--- config.mk ---
export PLATFORM = ihp-sg13g2
export DESIGN_NAME = rom_read_arbiter
export DESIGN_NICKNAME = d
export VERILOG_FILES = /design/src/rtl/rom_read_arbiter.sv
export SDC_FILE = /design/constraint.sdc
export NUM_CORES = 1
export LEC_CHECK = 0
export ABC_AREA = 1
export BUFFER_PORTS_ARGS = -buffer_cell sg13g2_buf_2
export CAP_MARGIN = 0
export CORE_MARGIN = 25
export CORE_UTILIZATION = 46
export CTS_CLUSTER_DIAMETER = 100
export DETAILED_ROUTE_END_ITERATION = 6
export PLACE_DENSITY = 0.82
export REMOVE_ABC_BUFFERS = 1
export SYNTH_ARGS = -nofsm -noshare
export SYNTH_HDL_FRONTEND = slang
export SYNTH_SLANG_ARGS = --single-unit
--- constraint.sdc ---
create_clock -name clock -period 1.9 [get_ports clock]
set_input_delay 0 -clock clock [delete_from_list [all_inputs] [get_ports clock]]
set_output_delay 0 -clock clock [all_outputs]
set_load 0.05 [all_outputs]
--- src/rtl/rom_read_arbiter.sv ---
// rom_read_arbiter
//   Shares one single-port synchronous sample ROM between NREQ read requesters.
//   One request is accepted per cycle (round-robin), its address is registered
//   onto the ROM address bus, and a {valid, one-hot id} tag travels alongside
//   the read so the ROM output can be steered back to its requester.
//   Handshake-to-response latency is 1+ROM_LAT cycles; responses are in order.
//
// Optional feature macro: ROM_ARB_PRIORITY_EN
//   When defined, requester 0 has absolute priority and round-robin applies to
//   requesters 1..NREQ-1 only (pointer range 1..NREQ-1, reset value 1).
//
// Ports
//   clock      in   system clock, rising edge
//   reset      in   synchronous active-high reset
//   req_valid  in   [NREQ]          per-requester read pending
//   req_addr   in   [NREQ*ADDR_W]   requester i address at [i*ADDR_W +: ADDR_W]
//   req_ready  out  [NREQ]          one-hot grant, transfer on valid & ready
//   rsp_valid  out  [NREQ]          one-hot, marks rsp_data owner this cycle
//   rsp_data   out  [DATA_W]        shared response data (ROM douta pass-through)
//   rom_addr   out  [ADDR_W]        ROM addra
//   rom_data   in   [DATA_W]        ROM douta
//   busy       out  any read in flight
module rom_read_arbiter #(
  parameter int NREQ    = 4,
  parameter int ADDR_W  = 18,
  parameter int DATA_W  = 24,
  parameter int ROM_LAT = 2
) (
  input  logic                     clock,
  input  logic                     reset,
  input  logic [NREQ-1:0]          req_valid,
  input  logic [NREQ*ADDR_W-1:0]   req_addr,
  output logic [NREQ-1:0]          req_ready,
  output logic [NREQ-1:0]          rsp_valid,
  output logic [DATA_W-1:0]        rsp_data,
  output logic [ADDR_W-1:0]        rom_addr,
  input  logic [DATA_W-1:0]        rom_data,
  output logic                     busy
);

  localparam int PTR_W = $clog2(NREQ);
`ifdef ROM_ARB_PRIORITY_EN
  localparam logic [PTR_W-1:0] PTR_RST = PTR_W'(1);
`else
  localparam logic [PTR_W-1:0] PTR_RST = '0;
`endif

  logic [PTR_W-1:0]  r_ptr;
  logic [PTR_W-1:0]  w_ptr_nxt;
  logic [PTR_W-1:0]  w_grant_idx;
  logic [PTR_W-1:0]  w_idx;
  logic              w_any;
  logic [NREQ-1:0]   w_grant_oh;

  logic [ADDR_W-1:0] r_rom_addr_p0;
  logic [ROM_LAT:0]  r_tag_vld_p;
  logic [NREQ-1:0]   r_tag_id_p [ROM_LAT+1];

  // Arbitration: first valid requester at or after the pointer, modulo the
  // round-robin set. Reset masks the grant so nothing is accepted meanwhile.
  always_comb begin
    w_any       = 1'b0;
    w_grant_idx = '0;
    w_idx       = '0;
    w_ptr_nxt   = r_ptr;
    w_grant_oh  = '0;
`ifdef ROM_ARB_PRIORITY_EN
    if (req_valid[0]) begin
      // Requester 0 wins outright and leaves the rotation untouched.
      w_any = 1'b1;
    end else begin
      for (int k = 0; k < NREQ - 1; k++) begin
        w_idx = PTR_W'(1 + ((int'(r_ptr) - 1 + k) % (NREQ - 1)));
        if (!w_any && req_valid[w_idx]) begin
          w_any       = 1'b1;
          w_grant_idx = w_idx;
          w_ptr_nxt   = (int'(w_idx) == NREQ - 1) ? PTR_W'(1) : PTR_W'(int'(w_idx) + 1);
        end
      end
    end
`else
    for (int k = 0; k < NREQ; k++) begin
      w_idx = PTR_W'((int'(r_ptr) + k) % NREQ);
      if (!w_any && req_valid[w_idx]) begin
        w_any       = 1'b1;
        w_grant_idx = w_idx;
        w_ptr_nxt   = PTR_W'((int'(w_idx) + 1) % NREQ);
      end
    end
`endif
    if (reset) begin
      w_any = 1'b0;
    end
    if (w_any) begin
      w_grant_oh[w_grant_idx] = 1'b1;
    end
  end

  assign req_ready = w_grant_oh;

  always_ff @(posedge clock) begin
    if (reset) begin
      r_ptr <= PTR_RST;
    end else if (w_any) begin
      r_ptr <= w_ptr_nxt;
    end
  end

  // ---- p0: issue stage, granted address registered onto the ROM bus ----
  always_ff @(posedge clock) begin
    if (reset) begin
      r_rom_addr_p0 <= '0;
    end else if (w_any) begin
      r_rom_addr_p0 <= req_addr[w_grant_idx*ADDR_W +: ADDR_W];
    end
  end

  assign rom_addr = r_rom_addr_p0;

  // ---- p0..pROM_LAT: tag pipeline, in step with the ROM read latency ----
  always_ff @(posedge clock) begin
    if (reset) begin
      r_tag_vld_p <= '0;
    end else begin
      r_tag_vld_p <= {r_tag_vld_p[ROM_LAT-1:0], w_any};
    end
  end

  always_ff @(posedge clock) begin
    r_tag_id_p[0] <= w_grant_oh;
    for (int s = 1; s <= ROM_LAT; s++) begin
      r_tag_id_p[s] <= r_tag_id_p[s-1];
    end
  end

  // ---- response: last tag stage lines up with ROM douta ----
  assign rsp_valid = r_tag_id_p[ROM_LAT] & {NREQ{r_tag_vld_p[ROM_LAT]}};
  assign rsp_data  = rom_data;
  assign busy      = |r_tag_vld_p;

endmodule

# After elaboration in Yosys (flattened, before gate mapping)
# Memories as Yosys holds them, arrays and structs flattened.
# Index checks and enable logic that the tools add are counted.
# W data, S select, Z words.
[word_totals]
ff_bits = 23
mem_bits_rw = 12
inputBits = 102
out_inout_bits = 51
wordCells = 53
memories = 1
[classes]
add_sub_neg = 6
mul = 1
order_cmp = 6
n_shift = 1
mux = 24
n_bitwise = 1
n_reduce_logical = 10
[mem_list]
columns = ["name", "words", "width", "read_ports", "rd_ports_with_merged_regs", "wr", "line_no", "text"]
rows = [
  ["r_tag_id_p", 3, 4, 3, 0, 3, "57", "logic [NREQ-1:0] r_tag_id_p [ROM_LAT+1];"],
]
[op_table]
columns = ["operator", "n"]
rows = [
  ["$shiftx A72 B8 Y18", 1],
  ["$mux W2", 8],
  ["$lt A2 B3 Y1 const B", 5],
  ["$mux W1", 10],
  ["$add A2 B1 Y2 const B", 4],
  ["$bmux W1 S2", 4],
  ["$mul A2 B4 Y6 const B", 1],
  ["$add A2 B2 Y2 const B", 2],
  ["$and A4 B4 Y4", 1],
  ["$logic_and A1 B1 Y1", 4],
  ["$mux W4", 1],
  ["$reduce_bool A4 Y1", 1],
  ["$logic_not A1 Y1", 3],
  ["$reduce_or A3 Y1", 1],
  ["$demux W1 S2", 1],
  ["$ge A2 B1 Y1 const B", 1],
  ["$reduce_and A2 Y1", 1],
]

# Longest topological paths before layout
# Gate-level depths: netlist (run 1).
[depth]
ltp_word = 17
mapped_depth = 18
ltp_nobuf = 15

# Worst setup path before layout (run 1)
# Ideal clock, no wire load.
[synth_timing]
path_kind = "reg-to-reg"
start = "register r_ptr[0]"
end = "memory r_tag_id_p[0][3]"
setup_time_ns = 0.301
arrival_time_ns = 1.471
required_ns = 1.599
setup_slack_ns = 0.128
stages_incl_launch_ff = 12
path_buffers = 2
period_less_slack_ns = 1.772
cell_sequence = "dfrbpq_1 -> buf_8 -> xnor2_1 -> nand2_1 -> nand2_2 -> inv_2 -> nand2b_2 -> nand2_2 -> nand2_1 -> nand2_2 -> buf_1 -> nor3_1"
[synth_lines]
columns = ["item", "line_no", "text"]
rows = [
  ["start: declaration", "48", "logic [PTR_W-1:0] r_ptr;"],
  ["start signal: assignment", "105", "r_ptr <= w_ptr_nxt;"],
  ["end: declaration", "57", ""],
]

# Final worst setup path (run 1)
[layout_timing]
start = "register r_ptr[0]"
end = "output port req_ready[1]"
[layout_between]
elab_chain_len = 17
word_cells_on_any_way = 32
cone_classes = "3 x add/sub; 2 x order compare; 20 x mux; 7 x reduce/logical"
[layout_lines]
columns = ["item", "line_no", "text"]
rows = [
  ["branches (longest 16 deep; another with $lt A2 B3 Y1)", "--", ""],
  ["$mux W4 *", "94", "if (w_any) begin"],
  ["end: declaration", "33", "output logic [NREQ-1:0] req_ready,"],
]
# Every way passes the cells marked *. The select of a mux whose other input is x is not followed.

==> flow_summary.toml, run 1 <==
[sta]
worstMarginPinSlew_ns = 0.2939
hold_viol = 0
period_share_pct = 91.20
fanout_violations = 0
maxSlewHeadroom_pct = 88.28
fin_worst_skew_ns = 0.004127
setup_tns_ns = 0
report.final.slew_viol_count = 0
min_period_ns = 1.733
timing.fmax_mhz = 577.1
setup_ws_ns = 0.1673
setup_viol = 0

[clock_network]
cts_tree = "built"
cts_sinks = 35
clk_latency_ns = 0.22
cts_buffer_depth = 2
cts-root-buf = "buf_4"
cts-htree-levels = 3
cts.clk_slew.worst_paths_ns = 0.04
cts_buffers = 9

[floorplanning]
core_region_area_um2 = 8578
dieArea_um2 = 21080
fp.dieW_um = 145.2
start_util_pct = 48.60
n_tap_cell = 0
die_h_um = 145.2
io-pin-count = 153
rows = 24

[yosys]
syn_area_um2 = 4169
ys_ff_latch = 35
ys_seq_area_share_pct = 41.12
syn_inst = 332
avgSynthCellArea_um2 = 12.56
synth_warnings = 2
yosysTopAreaCellShare_pct = 41.12
synth_top_area_cell = "dfrbpq_1"
yosys-top-cells-area = "dfrbpq_1 (41%), nand2_1 (16%), nand3_1 (9.8%)"
yosysUniqueCellTypes = 21

[global_routing]
grt_pass1_wl_mm = 17.40
grt_pass1_vias = 2522
antenna_found_initial = 0
grt.overflow.total = 0
grt_start_max_net_pins = 9
grtUsageTotal_pct = 7.378

[drt]
dr.max_layer_used = "Metal5"
ant_nets = 0
viasPerCell = 5.156
dr_wl_metal4_um = 511
detail_route.wl_per_cell_um = 24.54
dr.pass1.iters = 4
dr_wl_metal3_mm = 5.111
wirelength_mm = 11.80
drtIter0Drc = 146
metal2Wirelength_mm = 6.106
vias = 2480
drc = 0

[critical_path]
max_stage_delay_ns = 0.24
endpoint = "req_ready[1]"
rrSetupSlack_ns = 0.23
r2r-end = "rom_addr[17]"
path_class = "register to primary output"
crit_start = "r_ptr[0]"
worst_path_max_delay_cell = "dfrbpq_2"
worstSetupStartpointType = "register"
arrival_ns = 1.73
timing.rr.start = "r_ptr[0]"
crit_path_cell_trace = "buf_2, nand2_1, nand3_1, nand2_2, nand2b_2, nand2_2, nand2_1, nand2_2, nor2_2, buf_8, inv_1, nor2_2, buf_8"
end_kind = "primary output"
cp_max_fo = 8
cpMostUsedCell = "nand2_2"
required_ns = 1.90
r2r_cells = 14

[cells_and_area]
drive_gt1_share_pct = 28.69
seq_area_um2 = 1716
fillers = 509
antenna_cells = 0
multi_input_area_um2 = 1965
num-nets-final = 580
syn_to_final_growth_pct = 32.20

[job]
max_cap_viol_count = 0

[outcome]
status = "complete, no violations"

[worst_hold_path]
holdCritPathClass = "input pin to primary output"
holdCritStartpoint = "rom_data[10]"

[placement]
place_congestion = 0.5935
hpwl_mm = 9.780
place_ws_ns = 0.1402
io_buffers = 104
[critical path: cells and delay by family, from the launching register on]
kind	cells	cell delay [ns]
and+or+nand+nor	9	0.87
DFF	1	0.24
buffers and inverters	4	0.39
[cells in the mapped netlist]
cell      instances
nand2b_2          1
a21oi_1          12
nor3_1           19
inv_8             1
dfrbpq_1         35
inv_1            22
o21ai_1          17
inv_2             1
xnor2_1           1
buf_8             4
buf_1            30
tiehi             1
nand2_1          93
xor2_1            1
nand3_1          45
nor2_2            3
nand3b_1          1
nor2b_1           9
nand2_2           9
buf_2             4
nor2_1           23
[registers in the layout (all words and copies together), names as in the netlist]
| register | count |
|---|---|
| rom_addr | 18 |
| r_tag_vld_p | 3 |
| r_ptr | 2 |
| r_tag_id_p | 12 |
[cell usage in the layout (no fill, tap or decap)]
cell type      netlist  final
buf_2                4    105
nand2_1             93     93
nand3_1             45     45
tiehi                1     35
dfrbpq_1            35     34
buf_1               30     28
inv_1               22     26
nor2_1              23     22
nor3_1              19     18
o21ai_1             17     17
a21oi_1             12     12
buf_4                0     11
nand2_2              9      9
nor2b_1              9      9
nor2_2               3      4
buf_8                4      3
inv_2                1      2
inv_8                1      1
xor2_1               1      1
xnor2_1              1      1
nand2b_2             1      1
nor3_2               0      1
nand3b_1             1      1
dlygate4sd3_1        0      1
dfrbpq_2             0      1
[kinds of logic after synthesis]
logic type | count (synthesis) | synth area share (%)
buffers and inverters | 62 | 11.84
AOI/OAI and AO/OA | 29 | 6.310
DFF | 35 | 41.12
other | 1 | 0.1741
and+or+nand+nor | 203 | 39.86
xor gates and xnor gates | 2 | 0.6963
[timing repair]
action	4_1_cts	5_1_grt
setup endpoints to repair	3	7
endpoints found under the hold margin	4	0
setup buffers	0	12
hold buffers	1	0
gates resized for setup	1	11
pin swaps	0	4
[per-layer routing]
| metal | GRT usage (%) | up-vias |
|---|---|---|
| Metal1 | - | 1330 |
| Metal2 | 17.88 | 1082 |
| Metal3 | 11.81 | 60 |
| Metal4 | 0.5540 | 8 |
| Metal5 | 0 | - |
[area by class of cell]
type / count / share of cell area [%]
Sequential cell: 35 / 31.14
Tie cell: 35 / 4.608
Clock buffer: 9 / 2.370
Multi-Input combinational cell: 234 / 35.65
Clock inverter: 5 / 0.4937
Timing Repair Buffer: 139 / 23.07
Inverter: 24 / 2.666
[per-stage QoR]
step	hold slack, ns	area, um^2	cells	utilization, %
floorplan	0	4068	328	-
global placement	0.001865	5193	454	60.53
detailed placement	0.001865	5193	454	60.53
CTS	0.001865	5369	469	62.58
global route	0.001853	5512	481	64.26
finish	0.0005536	5512	481	64.26
[how the worst min path moves through the flow]
stage,end,depth (start not counted),slack [ns]
after global placement,rsp_data[0],0,0.002
after detailed placement,rsp_data[0],0,0.002
after global routing,rsp_data[0],0,0.002
final,rsp_data[10],0,0.0006
after CTS,rsp_data[0],0,0.002
after floorplan,rsp_data[0],0,0
Power of run 1 is left out: the tool's default activity adds up to more than one toggle a clock period on the data nets, which glitch-free logic cannot reach.
==> run 2: changes to the inputs <==
--- a/config.mk
+++ b/config.mk
@@ -8,6 +8,7 @@
 export ABC_AREA = 1
 export BUFFER_PORTS_ARGS = -buffer_cell sg13g2_buf_2
 export CAP_MARGIN = 0
+export CORE_ASPECT_RATIO = 1.4
 export CORE_MARGIN = 25
 export CORE_UTILIZATION = 46
 export CTS_CLUSTER_DIAMETER = 100
==> run 2 against run 1 <==
Against the previous run: critical path depth rose by 1; setup slack got worse by 0.00066 ns; worst hold slack did not move; global-route usage barely moved; count of clock-buffer cells in the layout did not move; register-to-register slack got worse by 0.06 ns; non-clock buffer count fell by 10; design area fell by 1.9%; sequential share of layout area rose by 0.62 points.
==> flow_summary.toml, run 2 (synthesis results as in run 1) <==
[placement]
io_buffers = 104
place_ws_ns = 0.09855
hpwl_mm = 10.02
place_congestion = 0.5704
dp_cells = 455

[clock_network]
cts.clk_slew.worst_paths_ns = 0.04
cts-root-buf = "buf_4"
cts_tree = "built"
cts_buffer_depth = 2
cts_buffers = 9
cts-htree-levels = 3
clk_latency_ns = 0.22
cts_sinks = 35

[drt]
drtIter0Drc = 157
ant_nets = 0
vias = 2543
detail_route.wl_per_cell_um = 25.16
viasPerCell = 5.399
wirelength_mm = 11.85
dr.pass1.iters = 4
drc = 0

[floorplanning]
core_region_area_um2 = 8735
start_util_pct = 47.74
n_tap_cell = 0
fp.dieW_um = 130.5
dieArea_um2 = 21220
rows = 29
io-pin-count = 153
die_h_um = 162.7

[sta]
worstMarginPinSlew_ns = 0.2419
period_share_pct = 91.23
setup_viol = 0
timing.fmax_mhz = 576.9
report.final.slew_viol_count = 0
fin_worst_skew_ns = 0.005601
grt_setup_unrepaired = "no"
fanout_violations = 0
maxSlewHeadroom_pct = 90.35
min_period_ns = 1.733
hold_viol = 0
setup_ws_ns = 0.1666

[critical_path]
arrival_ns = 1.83
end_kind = "register"
required_ns = 2.00
worstSetupStartpointType = "register"
rrSetupSlack_ns = 0.17
cp_max_fo = 8
path_class = "register to register"

[cells_and_area]
post-route-util_pct = 61.88
seq_area_um2 = 1716
drive_gt1_share_pct = 28.87
num-nets-final = 570
layout_common_cells = "buf_2 (105), nand2_1 (93), nand3_1 (45), tiehi (35), dfrbpq_1 (34)"
syn_to_final_growth_pct = 29.63
multi_input_area_um2 = 1960
fillers = 500
largest_reg_flops = 18
final_cells = 471
final_common_cell = "buf_2"
antenna_cells = 0

[global_routing]
grtUsageTotal_pct = 7.417
grt_pass1_wl_mm = 17.13
grt_start_max_net_pins = 9
grt.overflow.total = 0
antenna_found_initial = 0
grt_pass1_vias = 2434

[outcome]
status = "complete, no violations"

[worst_hold_path]
holdCritPathClass = "input pin to primary output"

[job]
max_cap_viol_count = 0
[run 2: cell types whose count changed in the layout (fill, tap and decap cells not counted)]
cell	change
buf_8	-3
inv_1	+1
a21oi_1	-1
buf_1	-10
nor3_1	+1
inv_2	-1
nor2_2	-1
nor3_2	-1
a21oi_2	+1
nor2_1	+1
buf_4	+3
[run 2: critical path, cell delays in order, from the launching register on]
cell      delay (ns)
dfrbpq_2        0.24
buf_2           0.13
nand2_1         0.08
nand3_1         0.10
nand2_2         0.11
nand2b_2        0.14
nand2_2         0.04
nand2_1         0.06
nand2_2         0.04
buf_1           0.15
buf_1           0.23
nand3_1         0.13
nand3_1         0.07
nor2b_1         0.04
nor2_1          0.05
[run 2: final cells by class]
| class | count | area share (%) |
|---|---|---|
| clock buffers | 9 | 2.417 |
| clock inverters | 5 | 0.5035 |
| inverters | 24 | 2.685 |
| multi-input cells | 234 | 36.25 |
| flip-flops and latches | 35 | 31.76 |
| tie cells | 35 | 4.700 |
| repair buffers | 129 | 21.69 |
[run 2: metrics by stage]
stage	TNS [ns]	area, um^2	hold WS, ns
2_1_floorplan	-0.2207	4068	0
3_3_place_gp	0	5186	0.001865
3_5_place_dp	0	5186	0.001865
4_1_cts	0	5363	0.001865
5_1_grt	0	5405	0.001853
6_report	0	5405	0.0005536
[run 2: per-layer routing]
metal   part of all wire [%]  global-route usage (%)  wire length, um  vias to the layer above
Metal5                  0.57                       0               68                        -
Metal4                   5.8                  0.2613              690                        6
Metal3                    41                   10.72             4800                      116
Metal2                    53                   19.88             6290                     1110
Metal1                     -                       -                -                     1311
[run 2: final timing paths]
kind,startpoint,to,cells past startpoint
max,r_ptr[0],rom_addr[15],14
min,rom_data[10],rsp_data[10],0
max reg2reg,r_ptr[0],rom_addr[15],14
min reg2reg,r_tag_id_p[0][7],r_tag_id_p[0][11],0
[run 2: what timing repair did]
| item | 4_1_cts | 5_1_grt |
|---|---|---|
| hold endpoints to repair | 3 | 0 |
| endpoints found under the setup margin | 2 | 17 |
| gates resized for setup | 2 | 9 |
| hold buffers | 1 | 0 |
| pin swaps | 0 | 1 |
| setup buffers | 0 | 1 |
Power of run 2 is left out for the same reason.
==> run 3: changes to the inputs <==
--- a/config.mk
+++ b/config.mk
@@ -9,7 +9,6 @@
 export BUFFER_PORTS_ARGS = -buffer_cell sg13g2_buf_2
 export CAP_MARGIN = 0
 export CORE_ASPECT_RATIO = 1.4
-export CORE_MARGIN = 25
 export CORE_UTILIZATION = 46
 export CTS_CLUSTER_DIAMETER = 100
 export DETAILED_ROUTE_END_ITERATION = 6
==> run 3 against run 2 <==
Against the previous run: clock skew is 0.00056 ns higher; flip-flop and latch count stayed put; routed wire length is 6.1% lower; design area hardly changed; worst hold slack hardly changed; non-clock buffer count is 4 higher; global-route usage is 1.6 points higher.
==> flow_summary.toml, run 3 (synthesis results as in run 1) <==
[outcome]
status = "complete, no violations"

[critical_path]
path_class = "register to register"
required_ns = 2.01
r2r_cells = 14
rrSetupSlack_ns = 0.15
worstSetupStartpointType = "register"
worst_path_max_delay_cell = "dfrbpq_2"
critPathBufInv = 4
crit_start = "r_ptr[0]"
arrival_ns = 1.85
crit_path_cell_trace = "buf_2, nand2_1, nand3_1, nand2_2, a21oi_1, inv_1, nand2_1, nand2_2, buf_1, buf_1, nand3_1, nand2_1, nor3_1, nor2_1"
cp_top_family = "simple AND/OR/NAND/NOR gates"
timing.rr.start = "r_ptr[0]"
end_kind = "register"
max_stage_delay_ns = 0.24
cpMostUsedCell = "nand2_1"
cp_max_fo = 8
r2r-end = "rom_addr[2]"

[sta]
period_share_pct = 91.95
setup_ws_ns = 0.1530
setup_viol = 0
report.final.slew_viol_count = 0
maxSlewHeadroom_pct = 88.29
grt_setup_unrepaired = "no"
fanout_violations = 0
worstMarginPinSlew_ns = 0.2936
min_period_ns = 1.747
fin_worst_skew_ns = 0.006163
timing.fmax_mhz = 572.4
hold_viol = 0

[cells_and_area]
largest_reg_flops = 18
drive_gt1_share_pct = 27.79
antenna_cells = 0
final_common_cell = "buf_2"
fin_area_um2 = 5401
layout_common_cells = "buf_2 (106), nand2_1 (93), nand3_1 (45), tiehi (35), dfrbpq_1 (34)"
syn_to_final_growth_pct = 29.55
num-nets-final = 574
post-route-util_pct = 61.47

[floorplanning]
dieArea_um2 = 17050
io-pin-count = 153
rows = 29
start_util_pct = 47.45
core_region_area_um2 = 8787
fp.dieW_um = 115.5
die_h_um = 147.7
n_tap_cell = 0

[global_routing]
grt_pass1_vias = 2561
antenna_found_initial = 0
grt_start_max_net_pins = 9
grt.overflow.total = 0
grt_pass1_wl_mm = 16.90
grtUsageTotal_pct = 9.012

[worst_hold_path]
holdCritPathClass = "input pin to primary output"
holdCritStartpoint = "rom_data[10]"
hold-path-endpoint = "rsp_data[10]"
min_path_cells = 0

[clock_network]
cts.clk_slew.worst_paths_ns = 0.04
clk_latency_ns = 0.22
cts-root-buf = "buf_4"
cts-htree-levels = 3
cts_tree = "built"
cts_sinks = 35
cts_buffer_depth = 2
cts_buffers = 9

[placement]
place_congestion = 0.5906
io_buffers = 104
hpwl_mm = 9.124
place_ws_ns = 0.1370
place_area_um2 = 5195

[drt]
ant_nets = 0
detail_route.wl_per_cell_um = 23.43
wirelength_mm = 11.13
viasPerCell = 5.303
drc = 0
dr.pass1.iters = 4
vias = 2519
drtIter0Drc = 194

[job]
max_cap_viol_count = 0
## run 3: timing repair
action | CTS | global route
pin swaps | 0 | 2
endpoints found under the hold margin | 1 | 0
resized for setup | 1 | 3
setup buffers | 0 | 3
setup endpoints to repair | 1 | 14
hold buffers | 1 | 0
## run 3: worst max path at each step
stage | endpoint | slack (ns) | cells after the start
after floorplan | r_tag_id_p[0][1] | -0.15 | 10
after global placement | rom_addr[2] | 0.22 | 14
after detailed placement | rom_addr[2] | 0.14 | 14
after CTS | req_ready[1] | 0.06 | 13
after global routing | rom_addr[0] | 0.001 | 15
final | rom_addr[2] | 0.15 | 14
## run 3: metal layers
| metal | vias to the layer above | track usage [%] | wire length (um) |
|---|---|---|---|
| Metal1 | 1317 | - | - |
| Metal2 | 1116 | 23.42 | 5923 |
| Metal3 | 80 | 13.62 | 4726 |
| Metal4 | 6 | 0.1414 | 410 |
| Metal5 | - | 0.2502 | 69 |
## run 3: through the flow
stage / hold WS (ns) / TNS [ns] / cells
after global placement: 0.001568 / 0 / 457
after detailed placement: 0.001568 / 0 / 457
after CTS: 0.001568 / 0 / 472
final: 0.0005096 / 0 / 475
after floorplan: 0 / -0.2207 / 328
after global routing: 0.001796 / 0 / 475
## run 3: final cells by class
class	count	area [um^2]
Clock inverter	5	27.22
Sequential cell	35	1716
Timing Repair Buffer	133	1174
Multi-Input combinational cell	234	1954
Fill cell	512	3386
Clock buffer	9	130.6
Inverter	24	145.2
Tie cell	35	254.0
## run 3: worst register-to-register path, stage by stage, from the launching register on
cell and delay, ns:
dfrbpq_2 0.24, buf_2 0.13, nand2_1 0.08, nand3_1 0.10
nand2_2 0.11, a21oi_1 0.11, inv_1 0.06, nand2_1 0.05
nand2_2 0.09, buf_1 0.16, buf_1 0.17, nand3_1 0.06
nand2_1 0.06, nor3_1 0.14, nor2_1 0.05
Power of run 3 is left out for the same reason.
